[config.mk]
export PLATFORM = asap7
export DESIGN_NAME = serial_adder_ctrl
export DESIGN_NICKNAME = d
export VERILOG_FILES = /design/src/rtl/serial_adder_ctrl.sv
export SDC_FILE = /design/constraint.sdc
export NUM_CORES = 1
export LEC_CHECK = 0
export ABC_AREA = 1
export BUFFER_PORTS_ARGS = -buffer_cell BUFx2_ASAP7_75t_R
export CAP_MARGIN = 25
export CELL_PAD_IN_SITES_DETAIL_PLACEMENT = 2
export CELL_PAD_IN_SITES_GLOBAL_PLACEMENT = 2
export CORE_MARGIN = 2.5
export CORE_UTILIZATION = 25
export CORNER = BC
export DETAILED_ROUTE_END_ITERATION = 10
export PLACE_DENSITY = 0.69
export SLEW_MARGIN = 40
export SYNTH_ARGS = -nofsm -noshare
export SYNTH_HDL_FRONTEND = slang
export SYNTH_SLANG_ARGS = --single-unit
[constraint.sdc]
# times in ps, capacitances in fF
create_clock -name clk -period 220 [get_ports clk]
set_clock_uncertainty 10 [all_clocks]
set_input_delay 44 -clock clk [delete_from_list [all_inputs] [get_ports clk]]
set_output_delay 44 -clock clk [all_outputs]
set_load 1 [all_outputs]
[src/rtl/serial_adder_ctrl.sv]
`default_nettype none
// +----------------------------------------------------------------------------+
// | serial_adder_ctrl                                                          |
// | Bit-serial sequencer for an external 1-bit full-adder cell, LSB first.     |
// | Optional: SERIAL_ADDER_SUB_EN adds a 'sub' input for two's-complement a-b. |
// | Revision: 1.0                                                              |
// +----------------------------------------------------------------------------+
module serial_adder_ctrl #(
    parameter int WIDTH = 8
) (
    input  logic             clk,
    input  logic             rst_n,
    input  logic             start,
    input  logic [WIDTH-1:0] a,
    input  logic [WIDTH-1:0] b,
    input  logic             cin,
`ifdef SERIAL_ADDER_SUB_EN
    input  logic             sub,
`endif
    output logic             fa_a,
    output logic             fa_b,
    output logic             fa_cin,
    input  logic             fa_s,
    input  logic             fa_cout,
    output logic             busy,
    output logic             done,
    output logic [WIDTH-1:0] sum,
    output logic             cout
);

    localparam int               IDX_W    = (WIDTH > 1) ? $clog2(WIDTH) : 1;
    localparam logic [IDX_W-1:0] LAST_IDX = IDX_W'(WIDTH - 1);

    localparam logic [1:0] S_IDLE = 2'd0;
    localparam logic [1:0] S_RUN  = 2'd1;
    localparam logic [1:0] S_DONE = 2'd2;

    logic [1:0]       state;
    logic [WIDTH-1:0] op_a;
    logic [WIDTH-1:0] op_b;
    logic             carry;
    logic [IDX_W-1:0] idx;
    logic [WIDTH-1:0] b_load;
    logic             carry_load;

    always_comb begin
        b_load     = b;
        carry_load = cin;
`ifdef SERIAL_ADDER_SUB_EN
        // a - b = a + ~b + 1
        if (sub) begin
            b_load     = ~b;
            carry_load = 1'b1;
        end
`endif
    end

    assign busy   = (state == S_RUN);
    assign done   = (state == S_DONE);
    assign fa_a   = busy & op_a[0];
    assign fa_b   = busy & op_b[0];
    assign fa_cin = busy & carry;

    always_ff @(posedge clk or negedge rst_n) begin
        if (!rst_n) begin
            state <= S_IDLE;
            op_a  <= '0;
            op_b  <= '0;
            carry <= 1'b0;
            idx   <= '0;
            sum   <= '0;
            cout  <= 1'b0;
        end else begin
            case (state)
                S_IDLE: begin
                    if (start) begin
                        op_a  <= a;
                        op_b  <= b_load;
                        carry <= carry_load;
                        idx   <= '0;
                        sum   <= '0;
                        cout  <= 1'b0;
                        state <= S_RUN;
                    end
                end
                S_RUN: begin
                    sum   <= {fa_s, sum[WIDTH-1:1]};
                    carry <= fa_cout;
                    op_a  <= op_a >> 1;
                    op_b  <= op_b >> 1;
                    // idx parks on the last bit rather than wrapping
                    if (idx == LAST_IDX) begin
                        cout  <= fa_cout;
                        state <= S_DONE;
                    end else begin
                        idx <= idx + IDX_W'(1);
                    end
                end
                S_DONE: begin
                    state <= S_IDLE;
                end
                default: begin
                    state <= S_IDLE;
                end
            endcase
        end
    end

endmodule
`default_nettype wire

---- Yosys cells after proc, flatten, opt, wreduce, memory -nomap -nowiden ----
Index checks and enable logic that the tools add are counted.
word-level totals
  register bits ........................... 31
  logic and storage cells ................. 40
  input port bits ......................... 22
  output and inout bits ................... 14
cells by class
  bitwise gates (word level) .............. 3
  eq/ne operators ......................... 6
  mux-type cells .......................... 17
  reduce and logical (&&, ||, !) cells .... 6
  add/sub/neg operators ................... 1
operator list
  operator               number
  $pmux W8 S2            3
  $mux W8                3
  $mux W3                2
  $pmux W3 S2            1
  $reduce_and A3 Y1      2
  $mux W2                2
  $ne A2 B2 Y1 const B   2
  $pmux W1 S2            2
  $pmux W2 S2            1
  $reduce_and A2 Y1      2
  $add A3 B1 Y3 const B  1
  $and A1 B1 Y1          3
  $eq A3 B3 Y1 const B   1
  $mux W1                3
  $eq A2 B1 Y1 const B   1
  $eq A2 B2 Y1 const B   1
  $logic_not A2 Y1       1
  $ne A2 B1 Y1 const B   1
  $reduce_bool A2 Y1     1

---- Longest topological paths before layout ----
Gate-level depths: netlist of run 1.
  word-level depth ........................ 3
  mapped depth ............................ 6
  mapped depth without buffers ............ 5

---- Worst setup path before layout of run 1 ----
Ideal clock, no wire load.
  kind .................................... register -> output
  from .................................... register state[0]
  to ...................................... output fa_a
  required time ........................... 166.0 ps
  buffers on the path ..................... 1
  arrival ................................. 121.9 ps
  path slack .............................. 44.1 ps
  stages on the path, launching flop included .. 5
  path through ............................ DFFASRHQNx1 -> INVx4 -> NAND2x1 -> BUFx2 -> NOR2x1
between the ends
  cells in the longest elaborated chain, start to end .. 2
ends and longest elaborated chain
  what                      RTL line  RTL
  start: declaration        38        logic [1:0] state;
  start signal: assignment  66        state <= S_IDLE;
  start signal: assignment  83        state <= S_RUN;
  start signal: assignment  94        state <= S_DONE;
  $eq A2 B1 Y1              58        assign busy = (state == S_RUN);
  $and A1 B1 Y1             60        assign fa_a = busy & op_a[0];
  end: declaration          20        output logic fa_a,
Every way passes these cells.

---- Final worst setup path of run 1 ----
  from .................................... register state[0]
  to ...................................... output fa_b
between the ends
  cells in the longest elaborated chain, start to end .. 2
ends and longest elaborated chain
  what              RTL line  RTL
  $eq A2 B1 Y1      58
  $and A1 B1 Y1     61        assign fa_b = busy & op_b[0];
  end: declaration  21        output logic fa_b,
Every way passes these cells.

==> results of run 1 <==
[stage by stage]
stage | hold WS, ps | worst slack [ps] | instances
3_3_place_gp | 36.43 | 36.80 | 304
3_5_place_dp | 36.80 | 34.54 | 304
6_report | 6.071 | 9.591 | 318
4_1_cts | 4.722 | 6.115 | 314
5_1_grt | 3.403 | 1.513 | 318
2_1_floorplan | 17.10 | 44.05 | 200
[final cells by class]
cell class / count / area (um2)
sequential: 31 / 11.75
fill: 583 / 64.39
timing repair buffer: 47 / 3.660
tie: 31 / 1.356
clock buffer: 8 / 1.064
inverter: 31 / 1.414
tap: 72 / 2.100
multi-input combinational: 98 / 10.85
[cell usage after synthesis, types with 2 or more instances]
cell / n / area (um2)
BUFx4f: 2 / 0.2333
AOI21x1: 31 / 3.616
DFFASRHQNx1: 31 / 11.75
AO21x1: 2 / 0.1750
AND2x4: 10 / 1.458
AND2x2: 4 / 0.3499
AO22x1: 4 / 0.5249
NOR2x1: 9 / 0.7873
NAND2x1: 26 / 2.274
BUFx6f: 5 / 0.7290
INVx1: 29 / 1.268
AO22x2: 6 / 0.8748
OAI21x1: 3 / 0.3499
[path summary, 6_finish.rpt]
kind                                 startpoint                  end  slack, ps  cells past startpoint
min in group asynchronous                 rst_n   idx[0]$_DFFE_PN0P_          9                      1
max reg2reg                state[1]$_DFFE_PN0P_  op_b[2]$_DFFE_PN0P_         26                      5
min                                        a[7]  op_a[7]$_DFFE_PN0P_          6                      2
max                        state[0]$_DFFE_PN0P_                 fa_b         10                      4
max in group asynchronous                 rst_n  op_a[0]$_DFFE_PN0P_        164                      1
min reg2reg                  sum[0]$_DFFE_PN0P_   sum[0]$_DFFE_PN0P_         36                      2
[state kept, by name, indices dropped and copies added (netlist names)]
register,cells
carry,1
cout,1
idx,3
op_a,8
op_b,8
state,2
sum,8
[kinds of logic (layout without fill, tap and decap cells)]
kind of cell / after synthesis / after routing / share of synthesized area [%]
AOI/OAI and AO/OA: 46 / 46 / 22.05
buffers and inverters: 40 / 86 / 10.10
DFF: 31 / 31 / 46.78
other: 1 / 31 / 0.1741
and+or+nand+nor: 52 / 52 / 20.89
[cell usage in the layout (no fill, tap or decap), drive strengths merged]
master	synthesis	final
BUF	9	55
AOI21	31	31
DFFASRHQN	31	31
TIEHI	1	31
INV	31	31
NAND2	27	27
AND2	14	14
NOR2	10	10
AO22	10	10
OAI21	3	3
AO21	2	2
AND3	1	1
[what timing repair did]
| item | in CTS | in global routing |
|---|---|---|
| gates resized for setup | 1 | 0 |
| setup buffers | 2 | 4 |
| endpoints found under the setup margin | 4 | 1 |
[worst register-to-register path, stage delays in order, from the launching register on]
cell and delay [ps]:
DFFASRHQNx1 58, BUFx3 21, OAI21x1 9, BUFx6f 22, AND2x4 51, AOI21x1 9
[report_power, final]
part / internal [mW] / total, mW / switching [mW]
sequential: 0.355 / 0.419 / 0.0644
combinational: 0.316 / 0.719 / 0.404
clock: 0.122 / 0.199 / 0.0766
[per-layer routing]
layer  track usage, %  up-vias
M4              1.761       23
M2              6.237      899
M6                  0        0
M7                  0        -
M3              5.488       52
M5              1.283        0
M1                  -      644
==> flow_summary_export.csv, run 1 <==
group,metric,value,unit
die,core_area,96.58,um2
route,top_layer_used,"M5",
final_layout,antenna_cells,0,
sta,drv_slew,0,
final_layout,drive_gt1_share,32.52,%
worst_setup_path,crit_slowest_cell,"DFFASRHQNx1",
final_layout,finish.utilization,33.33,%
grt,grt_overflow,0,
logic_synthesis,synthArstFlopShare,100.0,%
outcome,status,"completed",
place,placed_area,30.55,um2
power,peakVddDrop,7.480,mV
clock_network,hold_buffers,0,
die,start_util,26.01,%
sta,hold_violations,0,
final_layout,final_area,32.19,um2
die,die_h,15.02,um
route,routedWlPerCell,1.714,um
route,num_vias,1618,
route,finalWirelength,545,um
worst_setup_path,critPathTopFamily,"flip-flops",
sta,max-slew-margin-rel,64.25,%
sta,setup_tns,0,ps
logic_synthesis,synth-seq-area-share,46.78,%
route,viasPerCell,5.088,
sta,fin_crit_sh,95.64,%
clock_network,cts_num_sinks,31,
worst_setup_path,critPathKind,"register to output pin",
clock_network,h-tree-depth,2,
logic_synthesis,ys_warn_count,1,
sta,max_freq,4753,MHz
place,gp_congestion,0.4920,
route,ant_nets,0,
clock_network,cts_buffer_depth,2,
logic_synthesis,ys_ff_latch,31,
worst_setup_path,cp_slowest_stage_delay,61,ps
die,die_x,15.02,um
route,route.m4.wl,43,um
worst_setup_path,cp-end-kind,"output pin",
grt,grt_pass1_vias,1652,
sta,rsz0062_at_grt,"false",
grt,grt.total_usage,3.001,%
worst_setup_path,start_kind,"register",
logic_synthesis,netlist_area,25.12,um2
clock_network,clkSlewWorstSetupHoldPaths,22,ps
worst_setup_path,cp_cell_sequence,"INVx4 -> NAND2x2 -> NOR2x1 -> BUFx2",
logic_synthesis,syn_avg_cell_area,0.1478,um2
die,ios,36,
logic_synthesis,ys.flop_type,"DFFASRHQNx1",
route,drc,0,
place,dp_hpwl,413.5,um
final_layout,nets,267,
die,row_count,36,
power,p_per_area,41530,nW/um2
worst_setup_path,worstPathMaxFanout,6,
clock_network,cts_tree,"done",
power,p_leak,15.18,nW
grt,grt_pass1_wl,865,um
sta,finalSetupViolations,0,
place,portBuffers,35,
power,power,1.337,mW
run,max_cap_violations,0,
grt,grt_start_max_net_pins,43,
route,wl_m3,249,um
final_layout,syn_to_final_growth,28.15,%
worst_setup_path,required,166,ps
clock_network,clock_latency,38,ps
die,die_area,225.7,um2
route,m2_length,223,um
min_path,hold_class,"input port to register",
sta,period_needed,210.4,ps
route,firstDrtPassIters,4,
logic_synthesis,syn_inst,170,
clock_network,cts_inserted_buffers,5,
sta,worst_pin_slew,114.4,ps
worst_setup_path,arrival,156,ps
logic_synthesis,ys_types,21,
route,drt_iter0_markers,17,
worst_setup_path,crit_buf_inv,2,
clock_network,clockRootBuffer,"BUFx2",
Power figures use the tool's default switching activity.
==> run 2, diff against run 1 <==
--- a/config.mk
+++ b/config.mk
@@ -5,7 +5,7 @@
 export SDC_FILE = /design/constraint.sdc
 export NUM_CORES = 1
 export LEC_CHECK = 0
-export ABC_AREA = 1
+export ABC_AREA = 0
 export BUFFER_PORTS_ARGS = -buffer_cell BUFx2_ASAP7_75t_R
 export CAP_MARGIN = 25
 export CELL_PAD_IN_SITES_DETAIL_PLACEMENT = 2
@@ -13,7 +13,9 @@
 export CORE_MARGIN = 2.5
 export CORE_UTILIZATION = 25
 export CORNER = BC
+export CTS_CLUSTER_DIAMETER = 25
 export DETAILED_ROUTE_END_ITERATION = 10
+export HOLD_SLACK_MARGIN = 2.0
 export PLACE_DENSITY = 0.69
 export SLEW_MARGIN = 40
 export SYNTH_ARGS = -nofsm -noshare
==> run 2 against run 1 <==
Critical path depth did not move. Synthesized area fell by 8.5%. Final cell count fell by 7.9%. Synthesized cell count fell by 9.4%. Non-clock buffer count fell by 3. Sequential power rose by 1%. Combinational power fell by 11%. Wire length rose by 4.2%. Critical path type unchanged. Highest routed layer unchanged.
==> flow_summary_export.csv, run 2 <==
group,metric,value,unit
logic_synthesis,synth.area.top_cells,"DFFASRHQNx1, AOI21x1, OA211x2, OR3x1, INVx1",
sta,finalSetupViolations,0,
worst_setup_path,start_kind,"register",
power,power,1.217,mW
route,ant_nets,0,
power,switchingPower,0.4576,mW
sta,fin_crit_sh,96.69,%
grt,grt_pass1_vias,1761,
worst_setup_path,regToRegEndpoint,"op_a[2]$_DFFE_PN0P_",
route,routedWlPerCell,1.939,um
power,seq_power_share,35.0,%
sta,drv_slew,0,
power,pwr-share-comb,52.5,%
route,drt_iter0_markers,25,
min_path,holdCritStartpoint,"fa_s",
sta,worst_pin_slew,102.5,ps
sta,max_freq,4701,MHz
logic_synthesis,syn_avg_cell_area,0.1492,um2
die,core_area,87.25,um2
logic_synthesis,netlist_area,22.98,um2
logic_synthesis,ys.flop_type,"DFFASRHQNx1",
grt,grt_start_max_net_pins,32,
route,num_vias,1693,
worst_setup_path,timing.rr.start,"state[0]$_DFFE_PN0P_",
route,firstDrtPassIters,4,
logic_synthesis,synth-seq-area-share,51.14,%
final_layout,layout_commonest_cell,"BUFx2",
clock_network,cts_tree,"done",
grt,grt_overflow,0,
final_layout,syn_to_final_growth,28.43,%
logic_synthesis,synthArstFlopShare,100.0,%
die,die_h,14.59,um
worst_setup_path,arrival,159,ps
die,die_x,14.59,um
logic_synthesis,synth_top_area_share,51.14,%
worst_setup_path,cp-end-kind,"output pin",
route,drc,0,
min_path,hold_class,"input port to register",
clock_network,cts_inserted_buffers,5,
worst_setup_path,r2r_cells,4,
sta,period_needed,212.7,ps
logic_synthesis,synth_area_leader_cell,"DFFASRHQNx1",
clock_network,h-tree-depth,2,
min_path,hold_end,"sum[7]$_DFFE_PN0P_",
clock_network,clkSlewWorstSetupHoldPaths,22,ps
final_layout,largestRegisters,"op_a (8), op_b (8), sum (8)",
final_layout,final_cell_mix,"BUFx2, DFFASRHQNx1, TIEHIx1",
logic_synthesis,ys_types,25,
worst_setup_path,worstSetupStartpoint,"state[1]$_DFFE_PN0P_",
place,portBuffers,35,
route,viasPerCell,5.778,
die,ios,36,
sta,max-slew-margin-rel,67.96,%
logic_synthesis,syn_inst,154,
clock_network,cts_num_sinks,31,
min_path,hold_path_depth,2,
grt,grt_pass1_wl,894,um
final_layout,nets,247,
logic_synthesis,synth_most_common_cell,"DFFASRHQNx1",
sta,setup_tns,0,ps
power,p_int,0.7593,mW
place,dp_hpwl,415.8,um
logic_synthesis,ys_warn_count,1,
worst_setup_path,critPathKind,"register to output pin",
worst_setup_path,worstPathMaxFanout,10,
logic_synthesis,ys_ff_latch,31,
power,swShare,37.60,%
clock_network,cts_buffer_depth,2,
power,p_leak,12.73,nW
die,die_area,212.8,um2
sta,hold_violations,0,
place,gp_congestion,0.5016,
logic_synthesis,synth_commonest_cells,"DFFASRHQNx1, INVx1, AOI21x1",
sta,rsz0062_at_grt,"false",
grt,grt.total_usage,3.305,%
final_layout,drive_gt1_share,36.00,%
final_layout,antenna_cells,0,
die,start_util,26.34,%
clock_network,clockRootBuffer,"BUFx2",
power,p_per_area,41240,nW/um2
final_layout,nFillCells,504,
worst_setup_path,required,166,ps
route,finalWirelength,568,um
power,pwr-share-clk,12.6,%
outcome,status,"completed",
worst_setup_path,reg2reg_setup_slack,33,ps
clock_network,clock_latency,36,ps
power,peakVddDrop,5.704,mV
die,row_count,34,
run,max_cap_violations,0,
[run 2: changes by cell type after synthesis, sizes merged, moves of 8 or more]
cell   before  now
NOR2       10    2
AO32        0    8
AND2       14    6
NAND2      27    2
OR3         0   16
AOI21      31   17
OA211       0   15
[run 2: cell families after synthesis]
family	synth area share, %
flops	51.14
other cells	0.1904
buf+inv	10.72
compound gates	27.03
simple gates	10.91
[run 2: power groups by stage]
stage | Combinational, mW | Sequential [mW] | Clock, mW
3_3_place_gp | 0.612 | 0.434 | 0
6_report | 0.639 | 0.425 | 0.153
3_5_place_dp | 0.619 | 0.435 | 0
4_1_cts | 0.628 | 0.426 | 0.155
5_1_grt | 0.682 | 0.431 | 0.161
2_1_floorplan | 0.529 | 0.427 | 0
[run 2: cell type report]
type / instances / area, um2 / share of cell area, %
inverter: 31 / 1.443 / 4.891
tie: 31 / 1.356 / 4.595
timing repair buffer: 44 / 3.485 / 11.81
tap: 68 / 1.983 / 6.719
clock buffer: 7 / 0.7727 / 2.619
multi-input combinational: 81 / 8.719 / 29.55
sequential: 31 / 11.75 / 39.82
[run 2: how the worst max path moves through the flow]
stage | to | depth (start not counted) | slack (ps)
after floorplan | op_a[0]$_DFFE_PN0P_ | 5 | 56
after global placement | done | 4 | 34
after detailed placement | done | 4 | 33
after CTS | busy | 4 | 1
after global routing | fa_cin | 4 | 1
final | fa_cin | 4 | 7
[run 2: repair_timing]
action / in CTS / in global routing
pin swaps: 1 / 1
hold buffers: 0 / 0
resized for setup: 2 / 1
gates cloned: 0 / 0
endpoints found under the setup margin: 2 / 2
setup buffers: 1 / 4
[run 2: metal layers]
layer | vias to the layer above | GRT usage, % | routed length (um) | share of wire [%]
M1 | 637 | - | - | -
M2 | 964 | 6.803 | 233 | 41
M3 | 71 | 5.706 | 238 | 42
M4 | 21 | 2.299 | 55 | 9.7
M5 | 0 | 1.567 | 40 | 7.0
M6 | 0 | 0 | 0 | 0
M7 | - | 0 | 0 | 0
[run 2: stage by stage]
stage	setup WS (ps)	cells	hold WS, ps	instance area [um2]	utilization (%)
5_1_grt	1.174	293	9.500	29.51	33.82
2_1_floorplan	55.56	184	17.10	24.29	-
3_3_place_gp	34.24	281	28.73	28.24	32.37
4_1_cts	1.160	289	10.46	29.13	33.39
6_report	7.276	293	11.00	29.51	33.82
3_5_place_dp	33.49	281	28.90	28.24	32.37
[run 2: critical path, cell delays in order, from the launching register on]
cell and delay (ps):
DFFASRHQNx1 48, BUFx3 19, BUFx3 19, AND3x1 20, BUFx2 14
==> run 3, diff against run 2 <==
--- a/config.mk
+++ b/config.mk
@@ -6,17 +6,17 @@
 export NUM_CORES = 1
 export LEC_CHECK = 0
 export ABC_AREA = 0
-export BUFFER_PORTS_ARGS = -buffer_cell BUFx2_ASAP7_75t_R
 export CAP_MARGIN = 25
 export CELL_PAD_IN_SITES_DETAIL_PLACEMENT = 2
 export CELL_PAD_IN_SITES_GLOBAL_PLACEMENT = 2
 export CORE_MARGIN = 2.5
-export CORE_UTILIZATION = 25
+export CORE_UTILIZATION = 41
 export CORNER = BC
 export CTS_CLUSTER_DIAMETER = 25
 export DETAILED_ROUTE_END_ITERATION = 10
+export DONT_BUFFER_PORTS = 1
 export HOLD_SLACK_MARGIN = 2.0
-export PLACE_DENSITY = 0.69
+export PLACE_DENSITY = 0.9
 export SLEW_MARGIN = 40
 export SYNTH_ARGS = -nofsm -noshare
 export SYNTH_HDL_FRONTEND = slang
==> run 3 against run 2 <==
First-iteration DRC count rose to 2.7 times the previous value. Count of clock-buffer cells in the layout unchanged. Worst hold slack worse by 2.9 ps. Clock power up 5%. Register-to-register slack worse by 3 ps. Non-clock buffer count down 37. Final area down 11%.
==> flow_summary_export.csv, run 3 (synthesized netlist as in run 2, its figures left out) <==
group,metric,value,unit
outcome,status,"completed",
power,p_int,0.7035,mW
power,power,1.161,mW
sta,fin_crit_sh,94.36,%
grt,grt_start_max_net_pins,32,
die,start_util,44.24,%
route,route.m4.wl,69,um
final_layout,nets,210,
clock_network,cts_resized,0,
route,drt_iter0_markers,68,
sta,setup_tns,0,ps
place,portBuffers,0,
place,gp_congestion,0.5262,
power,swShare,39.40,%
sta,finalSetupViolations,0,
die,core_area,51.93,um2
power,switchingPower,0.4574,mW
clock_network,cts_inserted_buffers,5,
die,die_h,12.49,um
power,seq_power_share,37.0,%
route,finalWirelength,579,um
final_layout,nFillCells,357,
final_layout,syn_to_final_growth,14.47,%
sta,hold_violations,0,
final_layout,antenna_cells,0,
sta,max-slew-margin-rel,67.44,%
worst_setup_path,required,166,ps
power,pwr-share-clk,13.8,%
sta,drv_slew,0,
die,die_area,155.9,um2
sta,worst_pin_slew,104.2,ps
worst_setup_path,cp-end-kind,"output pin",
sta,holdWs,8.059,ps
final_layout,drive_gt1_share,23.81,%
sta,setup_ws,12.42,ps
sta,rsz0062_at_grt,"false",
route,routedWlPerCell,2.402,um
die,ios,36,
grt,grt.total_usage,4.668,%
route,ant_nets,0,
sta,max_freq,4817,MHz
clock_network,clock_latency,38,ps
clock_network,cts_tree,"done",
grt,grt_pass1_vias,1574,
power,peakVddDrop,6.444,mV
power,p_leak,10.91,nW
clock_network,h-tree-depth,2,
clock_network,clockRootBuffer,"BUFx2",
route,drc,0,
worst_setup_path,reg2reg_setup_slack,29,ps
power,pwr-share-comb,49.2,%
grt,grt_overflow,0,
route,num_vias,1583,
clock_network,cts_num_sinks,31,
clock_network,clkSlewWorstSetupHoldPaths,23,ps
route,viasPerCell,6.568,
route,firstDrtPassIters,2,
sta,period_needed,207.6,ps
route,m2_length,194,um
final_layout,final_cell_mix,"DFFASRHQNx1, TIEHIx1, INVx1",
grt,grt_pass1_wl,890,um
place,dpl_worst_slack,38.78,ps
die,row_count,26,
die,die_x,12.49,um
worst_setup_path,arrival,154,ps
worst_setup_path,start_kind,"register",
place,dp_hpwl,429,um
clock_network,cts_buffer_depth,2,
route,wl_m3,281,um
min_path,hold_class,"input port to register",
worst_setup_path,critPathKind,"register to output pin",
power,p_per_area,44140,nW/um2
worst_setup_path,worstPathMaxFanout,17,
final_layout,largestRegisters,"op_a (8), op_b (8), sum (8)",
run,max_cap_violations,0,
-- run 3: critical path: stages (launching register included) --
cell and delay [ps]:
DFFASRHQNx1 48, INVx2 21, NAND2x2 23, INVx3 20
-- run 3: power by group through the flow --
stage / clock network [mW] / logic [mW] / registers [mW]
floorplan: 0 / 0.529 / 0.427
global placement: 0 / 0.545 / 0.432
detailed placement: 0 / 0.560 / 0.437
CTS: 0.162 / 0.568 / 0.431
global route: 0.171 / 0.602 / 0.435
finish: 0.161 / 0.571 / 0.429
-- run 3: timing repair --
item | 4_1_cts | 5_1_grt
endpoints found under the setup margin | 0 | 1
endpoints found under the hold margin | 32 | 0
setup buffers | 0 | 1
hold buffers | 2 | 0
-- run 3: worst paths after layout --
path                       cells past startpoint                  from                   to
max                                            3  state[0]$_DFFE_PN0P_                 busy
min                                            3                  b[4]  op_b[4]$_DFFE_PN0P_
max reg2reg                                    4  state[0]$_DFFE_PN0P_  op_a[5]$_DFFE_PN0P_
min reg2reg                                    1   op_a[6]$_DFFE_PN0P_  op_a[6]$_DFFE_PN0P_
max in group asynchronous                      1                 rst_n  op_a[7]$_DFFE_PN0P_
min in group asynchronous                      1                 rst_n  op_b[4]$_DFFE_PN0P_
-- run 3: layout make-up --
type	instances	area (um2)	area share (%)
clock inverter	1	0.07290	0.2772
multi-input combinational	81	8.719	33.15
tap	52	1.516	5.765
clock buffer	7	0.7727	2.938
timing repair buffer	7	0.6998	2.661
sequential	31	11.75	44.68
tie	31	1.356	5.155
inverter	31	1.414	5.377
-- run 3: through the flow --
step,utilization [%],cell area (um2),cells
6_report,50.65,26.30,241
5_1_grt,50.65,26.30,241
4_1_cts,50.37,26.16,240
3_5_place_dp,48.46,25.17,230
3_3_place_gp,48.46,25.17,230
2_1_floorplan,-,24.29,184
-- run 3: routing by layer --
| metal | part of all wire (%) | vias to the layer above | track usage, % |
|---|---|---|---|
| M2 | 34 | 902 | 8.627 |
| M7 | 0 | - | 0 |
| M1 | - | 564 | - |
| M5 | 5.7 | 0 | 2.101 |
| M4 | 12 | 23 | 2.996 |
| M3 | 49 | 94 | 9.170 |
| M6 | 0 | 0 | 0 |
